**config.mk**
```make
export PLATFORM = ihp-sg13g2
export DESIGN_NAME = sdram_arbiter
export DESIGN_NICKNAME = d
export VERILOG_FILES = /design/src/rtl/sdram_pkg.sv /design/src/rtl/sdram_arbiter.sv
export SDC_FILE = /design/constraint.sdc
export NUM_CORES = 1
export LEC_CHECK = 0
export ABC_AREA = 1
export BUFFER_PORTS_ARGS = -buffer_cell sg13g2_buf_2
export CAP_MARGIN = 25
export CORE_MARGIN = 24
export CORE_UTILIZATION = 44
export DETAILED_ROUTE_END_ITERATION = 16
export GPL_TIMING_DRIVEN = 0
export PLACE_DENSITY = 0.82
export SETUP_SLACK_MARGIN = 0.5
export SLEW_MARGIN = 5
export SYNTH_ARGS = -nofsm -noshare
export SYNTH_HDL_FRONTEND = slang
export SYNTH_SLANG_ARGS = --single-unit
export TNS_END_PERCENT = 30
```
**constraint.sdc**
```tcl
create_clock -name sclk -period 1.1 [get_ports sclk]
set_input_delay 0.11 -clock sclk [delete_from_list [all_inputs] [get_ports sclk]]
set_output_delay 0.11 -clock sclk [all_outputs]
set_load 0.03 [all_outputs]
```
**src/rtl/sdram_pkg.sv**
```systemverilog
// Shared SDRAM arbiter definitions: bus widths, command codes and FSM encodings.
package sdram_pkg;

    localparam int unsigned CMD_W  = 4;
    localparam int unsigned ADDR_W = 12;
    localparam int unsigned BANK_W = 2;

    // {cs_n, ras_n, cas_n, we_n}
    localparam logic [CMD_W-1:0] CMD_MRS       = 4'b0000;
    localparam logic [CMD_W-1:0] CMD_AREF      = 4'b0001;
    localparam logic [CMD_W-1:0] CMD_PRECHARGE = 4'b0010;
    localparam logic [CMD_W-1:0] CMD_ACTIVE    = 4'b0011;
    localparam logic [CMD_W-1:0] CMD_WRITE     = 4'b0100;
    localparam logic [CMD_W-1:0] CMD_READ      = 4'b0101;
    localparam logic [CMD_W-1:0] CMD_NOP       = 4'b0111;

    typedef enum logic [4:0] {
        S_IDLE  = 5'b00001,
        S_ARBIT = 5'b00010,
        S_AREF  = 5'b00100,
        S_WRITE = 5'b01000,
        S_READ  = 5'b10000
    } state_e;

    typedef enum logic {
        GRANT_WRITE = 1'b0,
        GRANT_READ  = 1'b1
    } grant_e;

endpackage

```
**src/rtl/sdram_arbiter.sv**
```systemverilog
// Arbitrates the SDRAM command bus between init, auto-refresh, write and read
// engines, with round-robin write/read fairness and a per-grant watchdog.
module sdram_arbiter #(
    parameter int unsigned TIMEOUT = 1000,
    parameter int unsigned CNT_W   = 10,
    parameter logic [3:0]  CMD_NOP = sdram_pkg::CMD_NOP
) (
    input  logic        sclk,
    input  logic        srst,
    input  logic        init_end,
    input  logic [3:0]  init_cmd,
    input  logic [11:0] init_addr,
    input  logic        aref_ask,
    input  logic        aref_end,
    input  logic [3:0]  aref_cmd,
    input  logic [11:0] aref_addr,
    input  logic        wr_ask,
    input  logic        wr_end,
    input  logic [3:0]  wr_cmd,
    input  logic [11:0] wr_addr,
    input  logic [1:0]  wr_bank,
    input  logic        rd_ask,
    input  logic        rd_end,
    input  logic [3:0]  rd_cmd,
    input  logic [11:0] rd_addr,
    input  logic [1:0]  rd_bank,
    output logic        aref_en,
    output logic        wr_en,
    output logic        rd_en,
    output logic        dq_oe,
    output logic [3:0]  sdram_cmd,
    output logic [11:0] sdram_addr,
    output logic [1:0]  sdram_bank,
    output logic        timeout_err
);

    import sdram_pkg::*;

    localparam logic [CNT_W-1:0] TO_LAST = CNT_W'(TIMEOUT - 1);

    state_e            state_q, state_d;
    grant_e            last_grant_q, last_grant_d;
    logic [CNT_W-1:0]  cnt_q, cnt_d;
    logic              timeout_d;

    // State, fairness flag, watchdog and error pulse registers
    always_ff @(posedge sclk or posedge srst) begin
        if (srst) begin
            state_q      <= S_IDLE;
            last_grant_q <= GRANT_READ;
            cnt_q        <= '0;
            timeout_err  <= 1'b0;
        end else begin
            state_q      <= state_d;
            last_grant_q <= last_grant_d;
            cnt_q        <= cnt_d;
            timeout_err  <= timeout_d;
        end
    end

    // Next state; the owner's own end wins over a coincident watchdog expiry
    always_comb begin
        state_d      = state_q;
        last_grant_d = last_grant_q;
        cnt_d        = '0;
        timeout_d    = 1'b0;
        case (state_q)
            S_IDLE: begin
                if (init_end) state_d = S_ARBIT;
            end
            S_ARBIT: begin
                if (aref_ask) begin
                    state_d = S_AREF;
                end else if (wr_ask && (!rd_ask || last_grant_q == GRANT_READ)) begin
                    state_d      = S_WRITE;
                    last_grant_d = GRANT_WRITE;
                end else if (rd_ask) begin
                    state_d      = S_READ;
                    last_grant_d = GRANT_READ;
                end
            end
            S_AREF, S_WRITE, S_READ: begin
                cnt_d = cnt_q + CNT_W'(1);
                if ((state_q == S_AREF  && aref_end) ||
                    (state_q == S_WRITE && wr_end)   ||
                    (state_q == S_READ  && rd_end)) begin
                    state_d = S_ARBIT;
                end else if (cnt_q == TO_LAST) begin
                    state_d   = S_ARBIT;
                    timeout_d = 1'b1;
                end
            end
            default: state_d = S_IDLE;
        endcase
    end

    // Grant enables and command/address/bank mux
    always_comb begin
        aref_en    = 1'b0;
        wr_en      = 1'b0;
        rd_en      = 1'b0;
        dq_oe      = 1'b0;
        sdram_cmd  = init_cmd;
        sdram_addr = init_addr;
        sdram_bank = '0;
        case (state_q)
            S_ARBIT: begin
                sdram_cmd  = CMD_NOP;
                sdram_addr = '0;
            end
            S_AREF: begin
                aref_en    = 1'b1;
                sdram_cmd  = aref_cmd;
                sdram_addr = aref_addr;
            end
            S_WRITE: begin
                wr_en      = ~aref_ask;
                dq_oe      = 1'b1;
                sdram_cmd  = wr_cmd;
                sdram_addr = wr_addr;
                sdram_bank = wr_bank;
            end
            S_READ: begin
                rd_en      = ~aref_ask;
                sdram_cmd  = rd_cmd;
                sdram_addr = rd_addr;
                sdram_bank = rd_bank;
            end
            default: ;
        endcase
    end

endmodule

```
==> impl_metrics.json, run 1 <==
{
  "cp_max_fo": 5,
  "rr_worst_depth": 15,
  "place.gp.congestion": 0.639,
  "critical_path_class": "flip-flop to flip-flop",
  "final.period_utilization": 1.26,
  "grtUsageTotal": 0.0803,
  "ios": 100,
  "fanout_violations": 0,
  "synth_top_cell_by_area": "dfrbpq_1",
  "clk_latency_ps": 180,
  "syn_area_per_cell_um2": 11.8,
  "synth.top_cells.by_count": "nand2_1 (65), inv_1 (20), nor2_1 (19)",
  "drv_cap": 0,
  "r2r_end": "state_q[4]",
  "leakage_nw": 101,
  "finalHoldViolations": 0,
  "cts_made_buffers": 5,
  "synthFlopType": "dfrbpq_1",
  "wl_per_cell_um": 25.4,
  "fmax_mhz": 722,
  "worstPathRequired_ps": 1160,
  "clock-root-buffer": "buf_4",
  "seq_area_um2": 842,
  "rr_startpoint": "state_q[2]",
  "hold_depth": 3,
  "worst_slew_pin_slew_ps": 185,
  "nFillCells": 213,
  "violations": "negative setup slack",
  "die_w_um": 121,
  "io_buffers": 99,
  "ys_types": 22,
  "place_ws_ps": -301,
  "antenna_found_initial": 0,
  "cts.clk_slew.worst_paths_ps": 40,
  "placementRows": 18,
  "dpl_cell_area_um2": 3320,
  "min_period_ps": 1380,
  "holdPathEnd": "state_q[0]",
  "drt-initial-drc-count": 81,
  "synthTopCellsByArea": "dfrbpq_1 (36%), nand2_1 (20%), nor2_1 (5.9%), inv_1 (4.6%), nand4_1 (4.6%)",
  "syn_area_um2": 2340,
  "die_h_um": 121,
  "multiInputGateArea_um2": 1400,
  "drv_slew": 0,
  "cp_data_arrival_time_ps": 1450,
  "rsz0062_at_grt": "yes",
  "cts_sinks": 17,
  "synth_nets": 276,
  "drive_gt1_frac": 0.450,
  "h-tree-depth": 2,
  "synth_top_area_frac": 0.356,
  "placeableCoreArea_um2": 4960,
  "overflow": 0,
  "setup_violations": 26,
  "synthCells": 199,
  "vias": 1876,
  "die_area_um2": 14600,
  "fin_skew_ps": 2.76,
  "synth_seq_area_share": 0.356,
  "critPathCaptureType": "flip-flop",
  "nNetsFinal": 423,
  "vdd_drop_max_v": 0.00974,
  "cts_buffer_depth": 2,
  "yosysMostFrequentCell": "nand2_1",
  "outcome": "complete, but fails checks",
  "hpwl_um": 6930,
  "cts_hold_buffers": 0,
  "grt_pass1_vias": 1778,
  "n_antenna_cell": 0,
  "viasPerCell": 5.41,
  "r2r_slack_ps": -280,
  "grt_pass1_wl_um": 12700,
  "drc": 0,
  "wirelength_um": 8800,
  "ant_nets": 0,
  "grt_start_max_net_pins": 9,
  "start_kind": "flip-flop",
  "design_area_um2": 3900,
  "cts_tree": "built",
  "hold_class": "primary input to flip-flop",
  "drtPass1Iterations": 4,
  "hold_start": "init_end",
  "pwr_density_cell_nw_per_um2": 646,
  "ys_warn_count": 1,
  "worst_slack_ps": -285,
  "tap_cells": 0,
  "syn2layout_area_growth_pct": 66.6,
  "relSlewSlack": 0.926,
  "yosys_register_bits": 17,
  "start_util": 0.472
}
[state kept, by name, indices dropped and copies added, names as in the netlist]
| register | flops |
|---|---|
| last_grant_q | 1 |
| state_q | 5 |
| timeout_err | 1 |
| cnt_q | 10 |
[kinds of logic (layout without fill, tap and decap cells)]
| kind of cell | count (synthesis) | after routing | share of synthesized area |
|---|---|---|---|
| and+or+nand+nor | 135 | 135 | 0.484 |
| AOI/OAI and AO/OA | 20 | 20 | 0.0859 |
| DFF | 17 | 17 | 0.356 |
| buffers and inverters | 27 | 175 | 0.0744 |
[per-layer routing]
layer / wire, µm / vias to the layer above / track usage
Metal1: - / 960 / -
Metal2: 5000 / 854 / 0.219
Metal3: 3470 / 62 / 0.114
Metal4: 330 / 0 / 0.00131
Metal5: 0 / - / 0
[cell type report]
cell class,count,share of cell area
Buffer,5,0.0232
Clock buffer,5,0.0186
Clock inverter,3,0.00418
Inverter,22,0.0386
Multi-Input combinational cell,155,0.359
Sequential cell,17,0.216
Timing Repair Buffer,140,0.340
[metrics by stage]
step,util,power [mW],TNS (ps),instances,hold WS (ps)
detailed placement,0.669,1.95,-3000,305,278
CTS,0.755,2.42,-4620,343,117
floorplan,-,1.59,0,199,213
global route,0.786,2.64,-7980,347,134
finish,0.786,2.52,-5270,347,134
global placement,0.659,1.93,-1100,298,273
[placed cells by master, fill, tap and decap left out, types with 6 or more instances in the layout]
master / synthesis / routed
nand4_1: 10 / 10
nor2_1: 19 / 18
buf_4: 1 / 14
dfrbpq_1: 17 / 12
nand2_2: 4 / 9
nor3_1: 10 / 6
a21oi_1: 8 / 7
nor3_2: 3 / 7
nand3_1: 12 / 12
buf_1: 0 / 30
buf_2: 4 / 100
nand2_1: 65 / 60
inv_1: 20 / 18
[how the worst max path moves through the flow]
stage          startpoint        endpoint  slack [ps]  depth (start not counted)
5_1_grt        state_q[4]      state_q[4]        -390                         16
3_5_place_dp   state_q[3]   sdram_addr[7]        -300                          9
4_1_cts        state_q[4]   sdram_addr[7]        -230                         10
6_report       state_q[2]      state_q[4]        -280                         15
3_3_place_gp   state_q[3]   sdram_addr[2]        -110                          8
2_1_floorplan  state_q[4]  sdram_addr[10]          20                          8
[critical path, cell delays in order, from the launching register on]
cell,delay [ps]
dfrbpq_2,220
nor3_2,70
buf_1,70
buf_1,60
buf_1,60
buf_1,60
buf_1,60
buf_1,60
buf_1,60
nand3_1,30
nand2_1,60
nor2b_2,80
nand3_1,180
nand2_2,90
nand2_2,50
nand2_1,40
[report_power, final]
| part | switching [mW] | internal, mW |
|---|---|---|
| registers | 0.0514 | 0.957 |
| logic | 0.683 | 0.508 |
| clock network | 0.146 | 0.175 |
| total | 0.880 | 1.64 |
[timing repair]
action	in CTS	in global routing
pin swaps	5	7
setup buffers	30	4
setup endpoints to repair	47	45
resized for setup	28	20
(Power assumes the default switching activity.)
==> run 2, diff against run 1 <==
- PLACE_DENSITY: 0.82 -> 0.87
==> run 2 against run 1 <==
Effect of this change:
- the flow still finishes with violations (negative setup slack)
- clock skew increased by 1.4 ps
- combinational power increased by 13%
- final area increased by 4.4%
- maximum frequency decreased by 3.1%
- total power increased by 7.1%
- die area unchanged
- clock power increased by 4%
- sequential power about the same
- core utilization increased by 3.5 points
- first-iteration DRC count increased by 150%
==> impl_metrics.json, run 2 (synthesis results as in run 1) <==
{
  "outcome": "complete, but fails checks",
  "min_period_ps": 1430,
  "syn2layout_area_growth_pct": 74.0,
  "cts.clk_slew.worst_paths_ps": 40,
  "setup_violations": 38,
  "wl_metal3_um": 3620,
  "cpMaxStageDelayCell": "dfrbpq_2",
  "final.period_utilization": 1.30,
  "grt_pass1_wl_um": 13900,
  "critical_path_class": "flip-flop to output pin",
  "wirelength_um": 10000,
  "hold_class": "primary input to flip-flop",
  "die_area_um2": 14600,
  "drc": 0,
  "start_kind": "flip-flop",
  "multiInputGateArea_um2": 1420,
  "pwr_density_cell_nw_per_um2": 662,
  "critPathCaptureType": "output pin",
  "routed.top_layer": "Metal5",
  "holdPathEnd": "state_q[0]",
  "antenna_found_initial": 0,
  "r2r_end": "state_q[4]",
  "cp_data_arrival_time_ps": 1320,
  "top_register": "cnt_q",
  "relSlewSlack": 0.937,
  "ios": 100,
  "violations": "negative setup slack",
  "place.gp.congestion": 0.609,
  "crit_path_start": "state_q[4]",
  "fin_skew_ps": 4.18,
  "cts_made_buffers": 5,
  "critical-path-max-stage-delay_ps": 230,
  "vias": 2054,
  "drt-initial-drc-count": 200,
  "rr_worst_depth": 12,
  "h-tree-depth": 2,
  "overflow": 0,
  "metal4_wirelength_um": 817,
  "drive_gt1_frac": 0.486,
  "nNetsFinal": 428,
  "viasPerCell": 5.84,
  "metal2_length_um": 5600,
  "ant_nets": 0,
  "worstPathRequired_ps": 990,
  "vdd_drop_max_v": 0.00845,
  "r2r_slack_ps": -280,
  "layout_common_cells": "buf_2 (103), nand2_1 (52), buf_1 (29)",
  "cts_tree": "built",
  "nFillCells": 182,
  "critPathMostFrequentCell": "buf_2",
  "die_h_um": 121,
  "fanout_violations": 0,
  "hold_depth": 3,
  "largest_reg_flops": 10,
  "rsz0062_at_grt": "yes",
  "io_buffers": 99,
  "crit_chain": "buf_1, nor3_2, nand2_2, nand3_1, nor2_2, buf_2, inv_2, o21ai_1, buf_2",
  "drv_slew": 0,
  "grt_start_max_net_pins": 9,
  "fin_cells": 352,
  "reg_top3": "cnt_q (10), state_q (5)",
  "grt_pass1_vias": 1957,
  "hpwl_um": 6850,
  "cts_buffer_depth": 2,
  "clk_latency_ps": 190,
  "worst_slew_pin_slew_ps": 158,
  "path_buf_inv": 4,
  "grtUsageTotal": 0.0894,
  "tap_cells": 0,
  "leakage_nw": 97.7,
  "layout_commonest_cell": "buf_2",
  "hold_start": "init_end",
  "placeableCoreArea_um2": 4960,
  "seq_area_um2": 842,
  "drv_cap": 0,
  "cts_sinks": 17,
  "n_antenna_cell": 0,
  "wl_per_cell_um": 28.5,
  "clock-root-buffer": "buf_4",
  "finalHoldViolations": 0,
  "start_util": 0.472,
  "dp.cells": 305,
  "rr_startpoint": "state_q[4]",
  "placementRows": 18,
  "cp_max_fo": 4,
  "drtPass1Iterations": 4,
  "die_w_um": 121,
  "cp_top_family": "buffers and inverters",
  "place_ws_ps": -278,
  "fmax_mhz": 700,
  "worst_slack_ps": -329
}
run 2: changes by cell type in the layout (fill, tap and decap cells not counted), sizes merged:
cell / change
buf: +5
run 2: power by group:
part / internal [mW] / total [mW] / switching [mW]
registers: 0.957 / 1.01 / 0.0551
clock network: 0.175 / 0.335 / 0.160
logic: 0.599 / 1.35 / 0.752
run 2: tightest hold or removal path: stages:
cell and delay [ps]:
buf_2 50, nor2_1 50, a21oi_1 40
run 2: final cells by class:
| class | count | share of cell area |
|---|---|---|
| repair buffers | 145 | 0.356 |
| multi-input cells | 155 | 0.348 |
| flip-flops and latches | 17 | 0.207 |
| inverters | 22 | 0.0423 |
| plain buffers | 5 | 0.0254 |
| clock buffers | 5 | 0.0178 |
| clock inverters | 3 | 0.00401 |
run 2: per-stage QoR:
stage                     hold slack [ps]   util  setup TNS [ps]  cell area (µm²)  total power, mW
after floorplan                       213      -               0             2370             1.59
after global placement                271  0.659           -1080             3270             1.93
after detailed placement              274  0.669           -2880             3320             1.96
after CTS                             119  0.798           -3590             3960             2.58
after global routing                  138  0.821          -10950             4080             2.82
final                                 136  0.821           -8060             4080             2.70
run 2: worst max-delay path by stage:
stage | cells past startpoint | slack [ps] | end
3_3_place_gp | 8 | -110 | sdram_addr[2]
2_1_floorplan | 8 | 20 | sdram_addr[10]
6_report | 9 | -330 | sdram_addr[5]
5_1_grt | 10 | -400 | sdram_addr[2]
4_1_cts | 10 | -190 | sdram_addr[6]
3_5_place_dp | 9 | -280 | sdram_addr[2]
run 2: what timing repair did:
item | 4_1_cts | 5_1_grt
pin swaps | 10 | 7
hold buffers | 0 | 0
setup buffers | 34 | 5
resized for setup | 55 | 16
endpoints found under the setup margin | 47 | 40
run 2: per-layer routing:
metal   vias up  track usage
Metal1      970            -
Metal3      128        0.119
Metal4        2      0.00326
Metal2      954        0.252
Metal5        -            0
==> run 3, diff against run 2 <==
- RECOVER_POWER: default -> 100
==> run 3 against run 2 <==
Effect of this change:
- largest power group unchanged
- critical path depth did not move
- worst hold slack got worse by 4.0 ps
- via count fell by 0.83%
- the run still ends with negative setup slack unresolved
- critical path type unchanged
- clock skew rose by 0.81 ps
==> impl_metrics.json, run 3 (synthesis results as in run 1) <==
{
  "start_kind": "flip-flop",
  "die_area_um2": 14600,
  "ios": 100,
  "fmax_mhz": 699,
  "drv_slew": 0,
  "fin_skew_ps": 4.99,
  "syn2layout_area_growth_pct": 73.1,
  "leakage_nw": 97.7,
  "rr_startpoint": "state_q[4]",
  "critical_path_class": "flip-flop to output pin",
  "die_h_um": 121,
  "finalPower_mw": 2.70,
  "power.switching_uw": 969,
  "hold_depth": 3,
  "n_antenna_cell": 0,
  "setup_violations": 38,
  "crit_chain": "buf_1, nor3_2, nand2_2, nand3_1, nor2_2, buf_2, inv_2, o21ai_1, buf_2",
  "pwr_density_cell_nw_per_um2": 665,
  "seq_power_share": 0.375,
  "critPathCaptureType": "output pin",
  "hold_start": "init_end",
  "ant_nets": 0,
  "place.gp.congestion": 0.609,
  "drt-initial-drc-count": 225,
  "intPower_mw": 1.73,
  "start_util": 0.472,
  "wirelength_um": 10000,
  "grt_pass1_wl_um": 13900,
  "fanout_violations": 0,
  "holdPathEnd": "state_q[0]",
  "drtPass1Iterations": 4,
  "placeableCoreArea_um2": 4960,
  "drive_gt1_frac": 0.477,
  "reg_top3": "cnt_q (10), state_q (5)",
  "worst_slew_pin_slew_ps": 228,
  "nNetsFinal": 428,
  "layout_commonest_cell": "buf_2",
  "cts_sinks": 17,
  "finalHoldViolations": 0,
  "final.period_utilization": 1.30,
  "layout_common_cells": "buf_2 (101), nand2_1 (52), buf_1 (32)",
  "critPathMostFrequentCell": "buf_2",
  "cpMaxStageDelayCell": "dfrbpq_2",
  "placementRows": 18,
  "drv_cap": 0,
  "relSlewSlack": 0.909,
  "cts.clk_slew.worst_paths_ps": 40,
  "min_period_ps": 1430,
  "critical-path-max-stage-delay_ps": 220,
  "clk_latency_ps": 190,
  "cts_buffer_depth": 2,
  "cp_data_arrival_time_ps": 1320,
  "cts_made_buffers": 5,
  "place_ws_ps": -278,
  "tap_cells": 0,
  "power_frac_comb": 0.500,
  "grt_start_max_net_pins": 9,
  "outcome": "complete, but fails checks",
  "r2r_end": "state_q[4]",
  "viasPerCell": 5.79,
  "grtUsageTotal": 0.0894,
  "cts_tree": "built",
  "vdd_drop_max_v": 0.00845,
  "vias": 2037,
  "worstPathRequired_ps": 990,
  "largest_reg_flops": 10,
  "clockPowerShare": 0.125,
  "clock-root-buffer": "buf_4",
  "sw_frac_of_total": 0.359,
  "hpwl_um": 6850,
  "overflow": 0,
  "rsz0062_at_grt": "yes",
  "wl_per_cell_um": 28.5,
  "antenna_found_initial": 0,
  "violations": "negative setup slack",
  "h-tree-depth": 2,
  "cp_max_fo": 4,
  "grt_pass1_vias": 1957,
  "die_w_um": 121,
  "cts_hold_buffers": 0,
  "drc": 0,
  "hold_class": "primary input to flip-flop",
  "top_register": "cnt_q",
  "worst_slack_ps": -331,
  "r2r_slack_ps": -280,
  "rr_worst_depth": 12,
  "io_buffers": 99
}
run 3: cell types whose count changed in the layout (fill, tap and decap cells not counted):
| cell | previous run | this run |
|---|---|---|
| buf_8 | 13 | 12 |
| buf_2 | 103 | 101 |
| buf_1 | 29 | 32 |
run 3: area by class of cell:
cell class,instances,area [µm²]
flip-flops and latches,17,842
repair buffers,145,1430
clock inverters,3,16.3
fillers,186,909
plain buffers,5,103
multi-input cells,155,1420
inverters,22,172
clock buffers,5,72.6
run 3: worst max-delay path, delay by kind of cell (launching register included):
| kind | cells | cell delay (ps) |
|---|---|---|
| buffers and inverters | 4 | 420 |
| AO/OA/AOI/OAI | 1 | 100 |
| AND/OR/NAND/NOR | 4 | 390 |
| flip-flops | 1 | 220 |
run 3: power by group through the flow:
stage / logic [mW] / registers (mW) / clock network (mW)
3_3_place_gp: 0.926 / 1.00 / 0
3_5_place_dp: 0.953 / 1.01 / 0
4_1_cts: 1.25 / 1.00 / 0.331
2_1_floorplan: 0.592 / 0.997 / 0
6_report: 1.35 / 1.01 / 0.337
5_1_grt: 1.44 / 1.01 / 0.371
run 3: worst max-delay path by stage:
stage,to,slack [ps],startpoint
finish,sdram_addr[5],-330,state_q[4]
global route,sdram_addr[2],-400,state_q[4]
CTS,sdram_addr[6],-190,state_q[4]
detailed placement,sdram_addr[2],-280,state_q[3]
global placement,sdram_addr[2],-110,state_q[3]
floorplan,sdram_addr[10],20,state_q[4]
run 3: stage by stage:
stage / cell area, µm² / hold WS [ps] / instances / util / setup TNS (ps)
6_report: 4060 / 132 / 352 / 0.817 / -8110
3_3_place_gp: 3270 / 271 / 298 / 0.659 / -1080
5_1_grt: 4060 / 138 / 352 / 0.817 / -10950
2_1_floorplan: 2370 / 213 / 199 / - / 0
4_1_cts: 3960 / 119 / 347 / 0.798 / -3590
3_5_place_dp: 3320 / 274 / 305 / 0.669 / -2880
run 3: timing repair:
action | 4_1_cts | 5_1_grt
setup buffers | 34 | 5
resized for setup | 55 | 16
pin swaps | 10 | 7
setup endpoints to repair | 47 | 40
run 3: layer usage:
metal,up-vias,track usage,wire length [µm]
Metal5,-,0,2
Metal4,2,0.00326,822
Metal3,125,0.119,3620
Metal2,939,0.252,5590
Metal1,971,-,-
